==> src/rtl/scaler_chan_n.sv <==
`default_nettype none
// ---------------------------------------------------------------------------
// scaler_chan_n : STAGES-bit tick counter with A/B phase pulses and a
//                 tear-free two-field channel read-out.          Rev 1.0
// ---------------------------------------------------------------------------
module scaler_chan_n #(
  parameter int STAGES  = 33,
  parameter int CW      = 14,
  parameter int LO_BASE = 6,
  parameter int HI_BASE = 20,
  parameter bit SNAP    = 1'b1
) (
  input  logic              CLOCK,
  input  logic              rst,
  input  logic              adv,
  input  logic              clr,
  input  logic              rd_lo_,
  input  logic              rd_hi_,
  output logic [STAGES-1:0] fs,
  output logic [STAGES-1:0] fa,
  output logic [STAGES-1:0] fb,
  output logic [CW-1:0]     chan_lo,
  output logic [CW-1:0]     chan_hi,
  output logic              ovf,
  output logic              ovf_s
);

  localparam logic [STAGES-1:0] C_ONE = {{(STAGES-1){1'b0}}, 1'b1};

  logic [STAGES-1:0] fs_q, fs_d;
  logic [STAGES-1:0] fa_q, fa_d;
  logic [STAGES-1:0] fb_q, fb_d;
  logic              ovf_q, ovf_d;
  logic              ovf_s_q, ovf_s_d;
  logic [CW-1:0]     shadow_q, shadow_d;
  logic              snap_v_q, snap_v_d;
  logic              lo_q, hi_q;
  logic              lo_arm_q, lo_arm_d;
  logic              w_lo_fall;
  logic              w_hi_end;

  always_comb begin
    fs_d     = fs_q;
    ovf_d    = 1'b0;
    ovf_s_d  = ovf_s_q;
    shadow_d = shadow_q;
    snap_v_d = snap_v_q;
    // A strobe held low across reset release is not a fall until it has been seen high.
    lo_arm_d  = lo_arm_q | rd_lo_;
    w_lo_fall = !rd_lo_ && lo_q && lo_arm_q;
    w_hi_end  = rd_hi_ && !hi_q;

    if (clr) begin
      fs_d     = '0;
      ovf_s_d  = 1'b0;
      shadow_d = '0;
      snap_v_d = 1'b0;
    end else begin
      if (adv) begin
        fs_d    = fs_q + C_ONE;
        ovf_d   = &fs_q;
        ovf_s_d = ovf_s_q | (&fs_q);
      end
      // Capture the pre-increment high field so a lo/hi read pair never tears.
      if (w_lo_fall) begin
        shadow_d = fs_q[HI_BASE-1 +: CW];
        snap_v_d = 1'b1;
      end else if (w_hi_end) begin
        snap_v_d = 1'b0;
      end
    end

    fa_d = fs_d & ~fs_q;
    fb_d = ~fs_d & fs_q;
  end

  always_ff @(posedge CLOCK or negedge rst) begin
    if (!rst) begin
      fs_q     <= '0;
      fa_q     <= '0;
      fb_q     <= '0;
      ovf_q    <= 1'b0;
      ovf_s_q  <= 1'b0;
      shadow_q <= '0;
      snap_v_q <= 1'b0;
      lo_q     <= 1'b1;
      hi_q     <= 1'b1;
      lo_arm_q <= 1'b0;
    end else begin
      fs_q     <= fs_d;
      fa_q     <= fa_d;
      fb_q     <= fb_d;
      ovf_q    <= ovf_d;
      ovf_s_q  <= ovf_s_d;
      shadow_q <= shadow_d;
      snap_v_q <= snap_v_d;
      lo_q     <= rd_lo_;
      hi_q     <= rd_hi_;
      lo_arm_q <= lo_arm_d;
    end
  end

  assign fs    = fs_q;
  assign fa    = fa_q;
  assign fb    = fb_q;
  assign ovf   = ovf_q;
  assign ovf_s = ovf_s_q;

  assign chan_lo = rd_lo_ ? '0 : fs_q[LO_BASE-1 +: CW];
  assign chan_hi = rd_hi_ ? '0 :
                   ((SNAP && snap_v_q) ? shadow_q : fs_q[HI_BASE-1 +: CW]);

endmodule
`default_nettype wire

==> config.mk <==
export PLATFORM = ihp-sg13g2
export DESIGN_NAME = scaler_chan_n
export DESIGN_NICKNAME = d
export VERILOG_FILES = /design/src/rtl/scaler_chan_n.sv
export SDC_FILE = /design/constraint.sdc
export NUM_CORES = 1
export LEC_CHECK = 0
export ABC_AREA = 1
export ABC_CLOCK_PERIOD_IN_PS = 1720
export BUFFER_PORTS_ARGS = -buffer_cell sg13g2_buf_4
export CAP_MARGIN = 20
export CORE_ASPECT_RATIO = 1.4
export CORE_MARGIN = 20
export CORE_UTILIZATION = 53
export CTS_CLUSTER_DIAMETER = 50
export CTS_CLUSTER_SIZE = 7
export DETAILED_ROUTE_END_ITERATION = 12
export PLACE_DENSITY = 0.86
export SKIP_LAST_GASP = 1
export SYNTH_ARGS = -nofsm -noshare
export SYNTH_HDL_FRONTEND = slang
export SYNTH_SLANG_ARGS = --single-unit
==> constraint.sdc <==
create_clock -name CLOCK -period 1.72 [get_ports CLOCK]
set_input_delay 0.43 -clock CLOCK [delete_from_list [all_inputs] [get_ports CLOCK]]
set_output_delay 0.43 -clock CLOCK [all_outputs]
set_load 0.01 [all_outputs]
==> ihp-sg13g2_excerpts/config.mk <==
# From ihp-sg13g2/config.mk (excerpt)
# The design's config.mk overrides what is set with ?=.
export DONT_USE_CELLS += \
sg13g2_lgcp_1 \
sg13g2_sighold \
sg13g2_slgcp_1 \
sg13g2_dfrbp_2
export MIN_ROUTING_LAYER    ?= Metal2
export MAX_ROUTING_LAYER    ?= Metal5
==> ihp-sg13g2_excerpts/tech.lef <==
# From ihp-sg13g2/lef/sg13g2_tech.lef (excerpt)
LAYER Metal1
  TYPE ROUTING ;
  DIRECTION HORIZONTAL ;
  PITCH 0.42 ;
  WIDTH 0.16 ;
END Metal1
LAYER Metal2
  TYPE ROUTING ;
  DIRECTION VERTICAL ;
  PITCH 0.48 ;
  WIDTH 0.20 ;
END Metal2
LAYER Metal3
  TYPE ROUTING ;
  DIRECTION HORIZONTAL ;
  PITCH 0.42 ;
  WIDTH 0.20 ;
END Metal3
LAYER Metal4
  TYPE ROUTING ;
  DIRECTION VERTICAL ;
  PITCH 0.48 ;
  WIDTH 0.20 ;
END Metal4
LAYER Metal5
  TYPE ROUTING ;
  DIRECTION HORIZONTAL ;
  PITCH 0.42 ;
  WIDTH 0.20 ;
END Metal5
# From ihp-sg13g2/lef/sg13g2_stdcell.lef (excerpt)
SITE CoreSite
  CLASS CORE ;
  SIZE 0.48 BY 3.78 ;
END CoreSite
==> ihp-sg13g2_excerpts/setRC.tcl <==
# From ihp-sg13g2/setRC.tcl (excerpt)
# Resistance in kohm and capacitance in pF, per um of wire. Final timing uses extracted values instead.
set_layer_rc -layer Metal2 -resistance 2.53519E-03 -capacitance 1.69121E-04
set_layer_rc -layer Metal3 -resistance 1.54329E-03 -capacitance 1.82832E-04
set_layer_rc -layer Metal4 -resistance 6.31424E-04 -capacitance 1.66454E-04
set_layer_rc -layer Metal5 -resistance 6.84051E-04 -capacitance 8.57431E-05
set_wire_rc -signal -resistance 2.07259E-03 -capacitance 1.73072E-04
set_wire_rc -clock -resistance 2.48603E-03 -capacitance 1.44812E-04
==> ihp-sg13g2_excerpts/cells.lib <==
/* Parts of the Liberty data used for synthesis and timing (excerpt, values as in the source).
   Cells: for some kinds of gate, the type with the most total area after synthesis of run 1. Some
   cells of the worst setup path after synthesis of run 1 are included. Some of that path's arcs
   have their delay table, with only the index points near the path's slews and loads. Of an arc's
   conditions, only those that set its delay on the path are kept. Other cells, attributes and
   tables are omitted. */
/* ihp-sg13g2/lib/sg13g2_stdcell_typ_1p20V_25C.lib */
library (sg13g2_stdcell_typ_1p20V_25C) {
  delay_model : table_lookup;
  capacitive_load_unit (1,pf);
  leakage_power_unit : "1pW";
  time_unit : "1ns";
  voltage_unit : "1V";
  nom_temperature : 25;
  nom_voltage : 1.2;
  operating_conditions (sg13g2_stdcell_typ_1p20V_25C) {
    process : 1;
    temperature : 25;
    voltage : 1.2;
  }
  lu_table_template (TIMING_DELAY_7x7ds1) {
    variable_1 : input_net_transition;
    variable_2 : total_output_net_capacitance;
  }
  cell (sg13g2_a21oi_1) {
    area : 9.072;
    cell_leakage_power : 114.477;
    pin (Y) {
      direction : "output";
      function : "!((A1*A2)+B1)";
    }
    pin (A1) {
      direction : "input";
      capacitance : 0.00301392;
    }
    pin (A2) {
      direction : "input";
      capacitance : 0.00304949;
    }
    pin (B1) {
      direction : "input";
      capacitance : 0.00287829;
    }
  }
  cell (sg13g2_a21oi_2) {
    area : 14.5152;
    pin (Y) {
      direction : "output";
      function : "!((A1*A2)+B1)";
      timing () {
        related_pin : "B1";
        timing_sense : negative_unate;
        timing_type : combinational;
        when : "(A1 * !A2)";
        cell_rise (TIMING_DELAY_7x7ds1) {
          index_1 ("0.0186, 0.0966, 0.174");
          index_2 ("0.001, 0.0468, 0.078");
          values ( \
            "0.0401992, 0.177198, 0.267732", \
            "0.0660543, 0.212434, 0.303201", \
            "0.0811689, 0.246335, 0.338157" \
          );
        }
      }
    }
    pin (A1) {
      direction : "input";
      capacitance : 0.00581304;
    }
    pin (A2) {
      direction : "input";
      capacitance : 0.00608028;
    }
    pin (B1) {
      direction : "input";
      capacitance : 0.00564011;
    }
  }
  cell (sg13g2_and2_1) {
    area : 9.072;
    pin (X) {
      direction : "output";
      function : "(A*B)";
      timing () {
        related_pin : "A";
        timing_sense : positive_unate;
        timing_type : combinational;
        cell_rise (TIMING_DELAY_7x7ds1) {
          index_1 ("0.0186, 0.0966, 0.174");
          index_2 ("0.001, 0.0234");
          values ( \
            "0.0662975, 0.135082", \
            "0.0984872, 0.168245", \
            "0.119611, 0.190195" \
          );
        }
      }
    }
    pin (A) {
      direction : "input";
      capacitance : 0.00254256;
    }
    pin (B) {
      direction : "input";
      capacitance : 0.00253612;
    }
  }
  cell (sg13g2_dfrbpq_1) {
    area : 48.9888;
    cell_leakage_power : 510.516;
    pin (Q) {
      direction : "output";
      function : "IQ";
    }
    pin (CLK) {
      direction : "input";
      capacitance : 0.00276968;
    }
    pin (D) {
      direction : "input";
      capacitance : 0.00141962;
    }
    pin (RESET_B) {
      direction : "input";
      capacitance : 0.00508666;
    }
    ff (IQ,IQN) {
      clear : "RESET_B'";
      clocked_on : "CLK";
      next_state : "D";
    }
  }
  cell (sg13g2_inv_1) {
    area : 5.4432;
    cell_leakage_power : 63.0032;
    pin (Y) {
      direction : "output";
      function : "!(A)";
    }
    pin (A) {
      direction : "input";
      capacitance : 0.00286745;
    }
  }
  cell (sg13g2_nand2_1) {
    area : 7.2576;
    cell_leakage_power : 81.2456;
    pin (Y) {
      direction : "output";
      function : "!(A*B)";
    }
    pin (A) {
      direction : "input";
      capacitance : 0.00288593;
    }
    pin (B) {
      direction : "input";
      capacitance : 0.00297812;
    }
  }
  cell (sg13g2_nand3_1) {
    area : 9.072;
    pin (Y) {
      direction : "output";
      function : "!(A*B*C)";
      timing () {
        related_pin : "A";
        timing_sense : negative_unate;
        timing_type : combinational;
        cell_fall (TIMING_DELAY_7x7ds1) {
          index_1 ("0.0186, 0.0966, 0.174");
          index_2 ("0.001, 0.0234");
          values ( \
            "0.0439296, 0.180243", \
            "0.0694206, 0.217081", \
            "0.0856332, 0.252329" \
          );
        }
      }
      timing () {
        related_pin : "B";
        timing_sense : negative_unate;
        timing_type : combinational;
        cell_fall (TIMING_DELAY_7x7ds1) {
          index_1 ("0.0186, 0.0966");
          index_2 ("0.001, 0.0234");
          values ( \
            "0.0533148, 0.188643", \
            "0.0793009, 0.223065" \
          );
        }
      }
    }
    pin (A) {
      direction : "input";
      capacitance : 0.00287977;
    }
    pin (B) {
      direction : "input";
      capacitance : 0.00300949;
    }
    pin (C) {
      direction : "input";
      capacitance : 0.00297917;
    }
  }
  cell (sg13g2_nor2_1) {
    area : 7.2576;
    cell_leakage_power : 82.9235;
    pin (Y) {
      direction : "output";
      function : "!(A+B)";
    }
    pin (A) {
      direction : "input";
      capacitance : 0.00304068;
    }
    pin (B) {
      direction : "input";
      capacitance : 0.00291906;
    }
  }
  cell (sg13g2_nor2_2) {
    area : 10.8864;
    pin (Y) {
      direction : "output";
      function : "!(A+B)";
      timing () {
        related_pin : "B";
        timing_sense : negative_unate;
        timing_type : combinational;
        cell_rise (TIMING_DELAY_7x7ds1) {
          index_1 ("0.0966, 0.174");
          index_2 ("0.001, 0.0234");
          values ( \
            "0.0515849, 0.133242", \
            "0.062146, 0.161613" \
          );
        }
        cell_fall (TIMING_DELAY_7x7ds1) {
          index_1 ("0.0186, 0.0966");
          index_2 ("0.001, 0.0234");
          values ( \
            "0.0197571, 0.0476104", \
            "0.0386333, 0.0870498" \
          );
        }
      }
    }
    pin (A) {
      direction : "input";
      capacitance : 0.00580332;
    }
    pin (B) {
      direction : "input";
      capacitance : 0.00560432;
    }
  }
  cell (sg13g2_nor2b_2) {
    area : 12.7008;
    pin (Y) {
      direction : "output";
      function : "!(A+!B_N)";
      timing () {
        related_pin : "A";
        timing_sense : negative_unate;
        timing_type : combinational;
        cell_rise (TIMING_DELAY_7x7ds1) {
          index_1 ("0.0186, 0.0966, 0.174");
          index_2 ("0.001, 0.0468");
          values ( \
            "0.0307219, 0.166918", \
            "0.0513053, 0.202243", \
            "0.0617032, 0.235822" \
          );
        }
      }
    }
    pin (A) {
      direction : "input";
      capacitance : 0.00567165;
    }
    pin (B_N) {
      direction : "input";
      capacitance : 0.00268047;
    }
  }
}
Cells and area after synthesis of run 1, for the excerpt's cell types

Instances and area:

| library cell     | number | total area (um^2) |
|---|---|---|
| dfrbpq_1         | 119    | 5,829.7 |
| nor2_1           | 69     | 500.8 |
| inv_1            | 67     | 364.7 |
| nand2_1          | 49     | 355.6 |
| a21oi_1          | 37     | 335.7 |
| nand3_1          | 11     | 99.8 |
| nor2_2           | 5      | 54.4 |
| and2_1           | 4      | 36.3 |
| a21oi_2          | 1      | 14.5 |
| nor2b_2          | 1      | 12.7 |
| other types (15) | 117    | 1,115.9 |
| all cells        | 480    | 8,720.0 |

Worst setup path after synthesis of run 1, arc by arc

OpenSTA, ideal clock, no wires.

Kind: input-to-reg
Arrival at the input port: 0.4300 ns

Arc by arc:

| library cell | timing arc | transitions | input transition (ns) | output load (pF) | arc delay (ns) | output arrival (ns) |
|---|---|---|---|---|---|---|
| nand3_1      | B->Y       | rise->fall  | 0.0000                | 0.0077           | 0.0868         | 0.5168 |
| nor2_2       | B->Y       | fall->rise  | 0.0994                | 0.0207           | 0.1242         | 0.6410 |
| nand3_1      | A->Y       | rise->fall  | 0.1108                | 0.0111           | 0.1403         | 0.7813 |
| nor2_1       | B->Y       | fall->rise  | 0.1249                | 0.0087           | 0.1151         | 0.8963 |
| nand2_2      | A->Y       | rise->fall  | 0.1051                | 0.0112           | 0.0776         | 0.9739 |
| nor2b_2      | A->Y       | fall->rise  | 0.0595                | 0.0173           | 0.0929         | 1.0668 |
| nor2_2       | B->Y       | rise->fall  | 0.0940                | 0.0140           | 0.0657         | 1.1325 |
| a21oi_2      | B1->Y      | fall->rise  | 0.0481                | 0.0055           | 0.0638         | 1.1962 |
| and2_1       | A->X       | rise->rise  | 0.0534                | 0.0014           | 0.0819         | 1.2782 |

Arrival: 1.2782 ns
Data required time: 1.6034 ns
Path slack: 0.3253 ns

==> impl_results.md, run 1 <==
- Synth Register Bits: 119
- Crit-path max FO: 8
- Cts repair resizes: 0
- Layout cell share with drive strength beyond 1: 0.285
- DR top layer: Metal4
- Setup Skew: 15.1 ps
- FF-to-FF Start: fs[19]
- Worst path required time: 1290 ps
- Post-CTS setup buffer count: 0
- Clock transition at path regs: 30 ps
- Nets: 704
- Critical hold path startpoint: rd_lo_
- Chip width: 148 microns
- Most common cell after layout, fill and taps aside: buf_4
- Global-route wire length before repair: 32,900 microns
- Worst R2R Path Depth: 9
- Post-DP HPWL: 15,300 microns
- Initial core utilization: 0.548
- DRC Markers: 0
- Worst-Margin Slew: 271 ps
- Setup CP Type: flop to output pin
- Design Area, Final: 12,500 sq um
- First DRT Iteration DRCs: 331
- Final wirelength: 22,200 microns
- Worst setup SP type: flop
- RSZ-0062 raised after global routing: no
- CTS H-tree depth: 5
- Critical path endpoint category: output pin
- Post-route Metal2 wirelength: 12,300 microns
- Mean Syn Cell Area: 18.2 sq um
- I/O Pins: 135
- Setup violators final: 0
- Setup TNS: 0 ps
- # Taps: 0
- Syn Inst Count: 480
- Number of buffers inserted by hold repair at cts: 0
- Routed vias: 4,432
- Number of max-fanout violations in the final report: 1
- Worst-Skew Late Latency: 370 ps
- Mapped Area: 8720 sq um
- Max Cap Violations: 0
- N_diodes: 0
- CTS buffer count: 49
- Worst Path Arrival: 1170 ps
- Power per Cell Area: 625 nW/um^2
- Global-route usage over all layers: 0.106
- Clock root cell: buf_8
- Total core area: 15,900 sq um
- Net Count, Synth: 486
- GPL Wtd Cong: 0.542
- Fmax: 626 MHz
- Largest net degree at the start of global routing: 17
- Initial antenna violation count: 0
- Routed wl Metal3: 8580 microns
- Max clock buf depth: 3
- Routed len/inst: 31.4 microns
- Fill cells: 550
- Yosys warns: 1
- Number of global-route vias before repair: 4,302
- Failing checks: fanout limit
- TritonCTS Sinks: 119
- Hold Path Depth: 2
- Final Hold Viols: 0
- Commonest non-fill, non-tap cells in the layout: buf_4, dfrbpq_1, inv_1
- Min Tclk post-route: 1600 ps
- Leakage: 349 nW
- IR drop worst, VDD: 9090 uV
- P&R area growth vs syn: 43.0%
- CP Launch Point: snap_v_q
- Slew Limit Fails: 0
- Routed Metal4 length: 1320 microns
- CTS tree: built
- Placed inst area: 10,900 sq um
- Gr ovfl total: 0
- Unique cell type count in the Yosys netlist: 25
- Final period util: 0.929
- First-pass DRT Iterations: 4
- HP Class: primary input to flop
- Die height: 192 microns
- Die area: 28,500 sq um
- PortBufs: 134
- Row cnt: 39
- Register area share after synthesis: 0.669
- Run status: finished, violations left
- Post-DRT Antenna Nets: 0
- Slew Limit Headroom: 0.892
- Via density per instance: 6.29
-- critical path, stage by stage (launching register included) --
cell,delay (ps)
dfrbpq_1,240
buf_1,210
o21ai_1,110
a21oi_1,120
buf_4,130
-- cell type report --
type                       count  area, sq um  area share
clock buffer                  49         1500       0.121
clock inverter                 9         49.0     0.00393
inverter                      67          365      0.0292
multi-input combinational    279         2410       0.194
sequential                   119         5830       0.467
timing repair buffer         182         2310       0.185
-- path summary, 6_finish.rpt --
kind | to | slack (ps)
worst max-delay path | chan_hi[3] | 120
worst min-delay path | lo_q | 260
worst max register to register | fs[32] | 190
worst min register to register | ovf_s | 300
max in group asynchronous | fs[7] | 920
min in group asynchronous | fa[20] | 270
-- power by group --
part	internal [mW]	switching, mW
Combinational	0.0536	0.111
Sequential	3.76	0.00613
Clock	2.77	1.10
Total	6.58	1.22
-- flip-flops by register name (all words and copies together), names as in the netlist --
name	cells
ovf_s	1
ovf	1
fa	33
snap_v_q	1
fb	33
shadow_q	14
fs	33
lo_q	1
hi_q	1
lo_arm_q	1
-- stage by stage --
stage | worst slack [ps] | instances | hold slack, ps | utilization | power (mW)
after global placement | 115 | 647 | 273 | 0.686 | 3.95
final | 122 | 705 | 257 | 0.783 | 7.80
after global routing | 51.8 | 705 | 253 | 0.783 | 7.96
after detailed placement | 36.4 | 647 | 278 | 0.686 | 3.95
after CTS | 145 | 705 | 250 | 0.783 | 7.80
after floorplan | 325 | 480 | 263 | - | 3.85
-- Yosys cell counts (all sizes together) --
| cell type | count | share of area |
|---|---|---|
| and3 | 1 | 0.0015 |
| dfrbpq | 119 | 0.67 |
| nand2 | 52 | 0.045 |
| nand2b | 4 | 0.0042 |
| nand3 | 11 | 0.011 |
| nor2 | 74 | 0.064 |
| xnor2 | 1 | 0.0017 |
| a21oi | 38 | 0.040 |
| nor4 | 2 | 0.0037 |
| inv | 67 | 0.042 |
| a21o | 3 | 0.0044 |
| nand3b | 1 | 0.0015 |
| o21ai | 32 | 0.033 |
| nor2b | 5 | 0.0056 |
| and2 | 4 | 0.0042 |
| nor3 | 47 | 0.052 |
| nand4 | 4 | 0.0050 |
| buf | 15 | 0.013 |
-- per-layer routing --
layer / global-route usage / vias to the layer above
Metal2: 0.296 / 2110
Metal4: 0.00720 / 0
Metal1: - / 2099
Metal3: 0.141 / 223
Metal5: 0 / -
-- logic make-up (layout without fill, tap and decap cells) --
family          count (synthesis)  in the layout  share of synthesized area
xor+xnor                        1              1                    0.00166
flops                         119            119                      0.669
simple gates                  205            205                      0.197
buf+inv                        82            307                     0.0545
compound gates                 73             73                     0.0778
(Power assumes the default switching activity.)
==> run 2, diff against run 1 <==
Settings changed: ABC_CLOCK_PERIOD_IN_PS 1720 to 1700, SETUP_SLACK_MARGIN set to 0.1.
Clock period 1.72 ns to 1.7 ns, I/O delays scaled along.
==> run 2 against run 1 <==
Effect of this change:
- hold slack improved by 17 ps
- combinational power rose by 2%
- first-iteration DRC count fell by 1.2%
- the run still ends with fanout limit unresolved
- largest power group unchanged
- highest routed layer unchanged
- routed wire length rose by 3.1%
- die area did not move
==> impl_results.md, run 2 (synthesis results as in run 1) <==
- Slowest stage delay, CP: 230 ps
- IR drop worst, VDD: 5780 uV
- GPL Wtd Cong: 0.542
- Min Tclk post-route: 1510 ps
- Fmax: 661 MHz
- Post-DRT Antenna Nets: 0
- Setup TNS: 0 ps
- Max clock buf depth: 3
- Leakage: 350 nW
- Global-route wire length before repair: 33,700 microns
- Routed vias: 4,485
- Worst Path Arrival: 1090 ps
- Final period util: 0.891
- Crit-path max FO: 8
- Worst-Skew Late Latency: 370 ps
- Routed len/inst: 32.2 microns
- I/O Pins: 135
- Slew Limit Fails: 0
- FF-to-FF Start: fs[6]
- Final design utilization: 0.787
- Worst setup SP type: flop
- Metal3 usage: 0.137
- Layout cell share with drive strength beyond 1: 0.293
- Worst-Margin Slew: 251 ps
- TritonCTS Sinks: 119
- Setup violators final: 0
- Commonest non-fill, non-tap cells in the layout: buf_4, dfrbpq_1, inv_1
- Busiest grt layer: Metal2
- Chip width: 148 microns
- Final Total Pwr: 7.93 mW
- Die area: 28,500 sq um
- Setup Skew: 7.64 ps
- N_diodes: 0
- CTS tree: built
- Total core area: 15,900 sq um
- Worst Hold Slack: 274 ps
- Post-DP HPWL: 15,000 microns
- Gr ovfl total: 0
- P&R area growth vs syn: 43.7%
- Setup CP Type: flop to output pin
- # Taps: 0
- PortBufs: 134
- Global-route usage over all layers: 0.110
- Slowest library cell on the worst path: dfrbpq_2
- RSZ-0062 raised after global routing: yes
- Nets: 708
- Design Area, Final: 12,500 sq um
- CTS H-tree depth: 5
- Critical path endpoint category: output pin
- Initial core utilization: 0.548
- DRC Markers: 0
- Worst R2R Path Depth: 8
- Final wirelength: 22,800 microns
- Most common cell after layout, fill and taps aside: buf_4
- Routing usage on Metal2: 0.317
- Number of max-fanout violations in the final report: 1
- First DRT Iteration DRCs: 327
- R2r setup slk: 200 ps
- Largest net degree at the start of global routing: 17
- Metal4 Usage GRT: 0.00867
- Via density per instance: 6.33
- Max Cap Violations: 0
- Number of buffers inserted by hold repair at cts: 0
- R2r endpoint: fs[22]
- HP Class: primary input to async pin
- Failing checks: fanout limit
- Power per Cell Area: 632 nW/um^2
- CP Launch Point: fs[20]
- Row cnt: 39
- CTS buffer count: 49
- Run status: finished, violations left
- Die height: 192 microns
- Final Hold Viols: 0
- Worst path required time: 1270 ps
- Fill cells: 532
- Clock root cell: buf_8
- First-pass DRT Iterations: 4
- Initial antenna violation count: 0
- Cell Chain, Critical Path: buf_1, o21ai_1, a21oi_1, buf_4
- Number of global-route vias before repair: 4,316
- Clock transition at path regs: 30 ps
- Slew Limit Headroom: 0.900
- Placed inst area: 10,900 sq um
-- run 2: changes by cell type in the layout (fill, tap and decap cells not counted) --
cell	delta
buf_2	+3
buf_8	+1
dfrbpq_1	-2
dfrbpq_2	+2
nor3_1	-1
nor3_2	+1
-- run 2: worst max path at each step --
stage	endpoint	slack, ps	cells after the start
global route	fs[22]	50	8
floorplan	fb[31]	310	9
CTS	chan_hi[12]	90	4
finish	chan_hi[1]	190	4
detailed placement	fs[22]	30	8
global placement	fs[22]	110	8
-- run 2: routing by layer --
layer,wire length [microns],part of all wire
Metal4,1540,0.067
Metal5,0,0
Metal2,12800,0.56
Metal3,8530,0.37
-- run 2: power breakdown --
part	internal, mW	switching, mW
logic	0.0568	0.112
clock network	2.80	1.15
registers	3.80	0.00685
-- run 2: timing repair --
item	CTS	global route
pin swaps	0	2
resized for setup	0	6
endpoints found under the setup margin	2	18
setup buffers	0	4
-- run 2: area by class of cell --
cell class | instances | area [sq um] | share of cell area
repair buffers | 186 | 2360 | 0.188
multi-input cells | 279 | 2420 | 0.193
flip-flops and latches | 119 | 5830 | 0.465
inverters | 67 | 365 | 0.0291
clock inverters | 9 | 49.0 | 0.00391
clock buffers | 49 | 1500 | 0.120
-- run 2: per-stage QoR --
| step | setup slack [ps] | instances |
|---|---|---|
| final | 186 | 709 |
| after global routing | 55.0 | 709 |
| after CTS | 87.4 | 705 |
| after detailed placement | 27.1 | 647 |
| after global placement | 110 | 647 |
| after floorplan | 310 | 480 |
-- run 2: worst max-delay path, delay by kind of cell (launching register included) --
kind | cells | cell delay [ps]
compound gates | 2 | 210
flops | 1 | 230
buf+inv | 2 | 280
==> run 3, diff against run 2 <==
Settings changed: REMOVE_ABC_BUFFERS set to 1.
==> run 3 against run 2 <==
Effect of this change:
- the run still ends with fanout limit unresolved
- hold slack got worse by 19 ps
- non-clock buffer count increased by 4
- via count barely moved
- fmax shrank 3.4%
- flip-flop and latch count unchanged
- combinational power about the same
==> impl_results.md, run 3 (synthesis results as in run 1) <==
- RSZ-0062 raised after global routing: yes
- Number of global-route vias before repair: 4,331
- Nets: 712
- HP Class: primary input to flop
- GPL Wtd Cong: 0.527
- Internal power: 6.66 mW
- P&R area growth vs syn: 43.7%
- Slew Limit Headroom: 0.886
- Post-route Metal2 wirelength: 13,100 microns
- Number of max-fanout violations in the final report: 1
- Routed Metal4 length: 1510 microns
- Initial antenna violation count: 0
- Global-route usage over all layers: 0.110
- Worst setup SP type: flop
- TritonCTS Sinks: 119
- Hold Path Depth: 2
- Max Cap Violations: 0
- First DRT Iteration DRCs: 414
- FF-to-FF Start: fs[0]
- Setup TNS: 0 ps
- R2r endpoint: fa[23]
- Worst-Margin Slew: 285 ps
- Run status: finished, violations left
- Leakage: 340 nW
- Critical path endpoint category: output pin
- Commonest non-fill, non-tap cells in the layout: buf_4, dfrbpq_1, inv_1
- Initial core utilization: 0.548
- Hold Crit Endpoint: hi_q
- IR drop worst, VDD: 5790 uV
- CTS tree: built
- Final Total Pwr: 7.94 mW
- Crit-path max FO: 7
- Largest net degree at the start of global routing: 17
- Die height: 192 microns
- Max clock buf depth: 3
- Total core area: 15,900 sq um
- Post-DRT Antenna Nets: 0
- Power per Cell Area: 633 nW/um^2
- Final std cells w/o fill: 713
- Setup Skew: 11.8 ps
- Combinational share of power: 0.022
- DRC Markers: 0
- Worst-Skew Late Latency: 370 ps
- Gr ovfl total: 0
- Routed len/inst: 31.8 microns
- Global-route wire length before repair: 33,600 microns
- Sequential power share: 0.480
- Row cnt: 39
- Worst path required time: 1270 ps
- Via density per instance: 6.29
- Worst R2R Path Depth: 6
- CTS H-tree depth: 5
- Post-DP HPWL: 15,300 microns
- PortBufs: 134
- Final Hold Viols: 0
- Fmax: 638 MHz
- Final wirelength: 22,700 microns
- Setup violators final: 0
- Placed Cells incl. Taps: 651
- Min Tclk post-route: 1570 ps
- Routed wl Metal3: 8130 microns
- N_diodes: 0
- Routed vias: 4,483
- Failing checks: fanout limit
- Clock root cell: buf_8
- Setup CP Type: flop to output pin
- # Taps: 0
- Sw Ratio: 0.161
- Layout cell share with drive strength beyond 1: 0.288
- Most common cell after layout, fill and taps aside: buf_4
- Clk pwr share: 0.498
- CTS buffer count: 49
- Chip width: 148 microns
- Final period util: 0.922
- Sw power: 1.28 mW
- Clock transition at path regs: 20 ps
- R2r setup slk: 190 ps
- I/O Pins: 135
- Worst Path Arrival: 1140 ps
- Critical hold path startpoint: rd_hi_
- First-pass DRT Iterations: 5
- Die area: 28,500 sq um
- Slew Limit Fails: 0
-- run 3: through the flow --
| stage | hold WS, ps | setup slack, ps | cell area, sq um | utilization |
|---|---|---|---|---|
| 5_1_grt | 242 | 74.1 | 12500 | 0.787 |
| 3_5_place_dp | 283 | 18.8 | 10900 | 0.687 |
| 6_report | 255 | 133 | 12500 | 0.787 |
| 3_3_place_gp | 274 | 112 | 10900 | 0.687 |
| 4_1_cts | 247 | 73.7 | 12500 | 0.785 |
| 2_1_floorplan | 263 | 300 | 8610 | - |
-- run 3: how the worst max path moves through the flow --
| stage | start | to | slack [ps] | cells past startpoint |
|---|---|---|---|---|
| 3_3_place_gp | adv | fa[23] | 110 | 7 |
| 3_5_place_dp | adv | fa[23] | 20 | 7 |
| 4_1_cts | snap_v_q | chan_hi[11] | 70 | 5 |
| 6_report | snap_v_q | chan_hi[11] | 130 | 5 |
| 5_1_grt | fs[0] | fa[23] | 70 | 6 |
| 2_1_floorplan | clr | snap_v_q | 300 | 4 |
-- run 3: repair_timing --
item | CTS | global route
endpoints found under the hold margin | 0 | 0
setup buffers | 0 | 4
resized for setup | 2 | 2
endpoints found under the setup margin | 3 | 10
hold buffers | 0 | 0
pin swaps | 0 | 2
-- run 3: final cells by class --
class	count	area (sq um)
clock inverter	9	49.0
clock buffer	49	1500
fill	568	3390
timing repair buffer	190	2360
multi-input combinational	279	2410
inverter	67	367
sequential	119	5830
-- run 3: power groups by stage --
| stage | clock network [mW] | registers [mW] | logic (mW) |
|---|---|---|---|
| 3_5_place_dp | 0 | 3.84 | 0.163 |
| 2_1_floorplan | 0 | 3.85 | 0.0349 |
| 4_1_cts | 3.95 | 3.81 | 0.170 |
| 5_1_grt | 4.10 | 3.81 | 0.184 |
| 3_3_place_gp | 0 | 3.84 | 0.156 |
| 6_report | 3.95 | 3.81 | 0.171 |
-- run 3: routing by layer --
layer | GRT usage | vias up | share of wire
Metal4 | 0.00801 | 3 | 0.066
Metal3 | 0.132 | 237 | 0.36
Metal2 | 0.323 | 2136 | 0.58
Metal1 | - | 2107 | -
Metal5 | 0 | - | 0.00022
-- run 3: worst max-delay path, cell delays in order, from the launching register on --
cell	delay (ps)
dfrbpq_2	230
buf_2	140
buf_1	110
o21ai_1	80
a21oi_1	100
buf_4	120
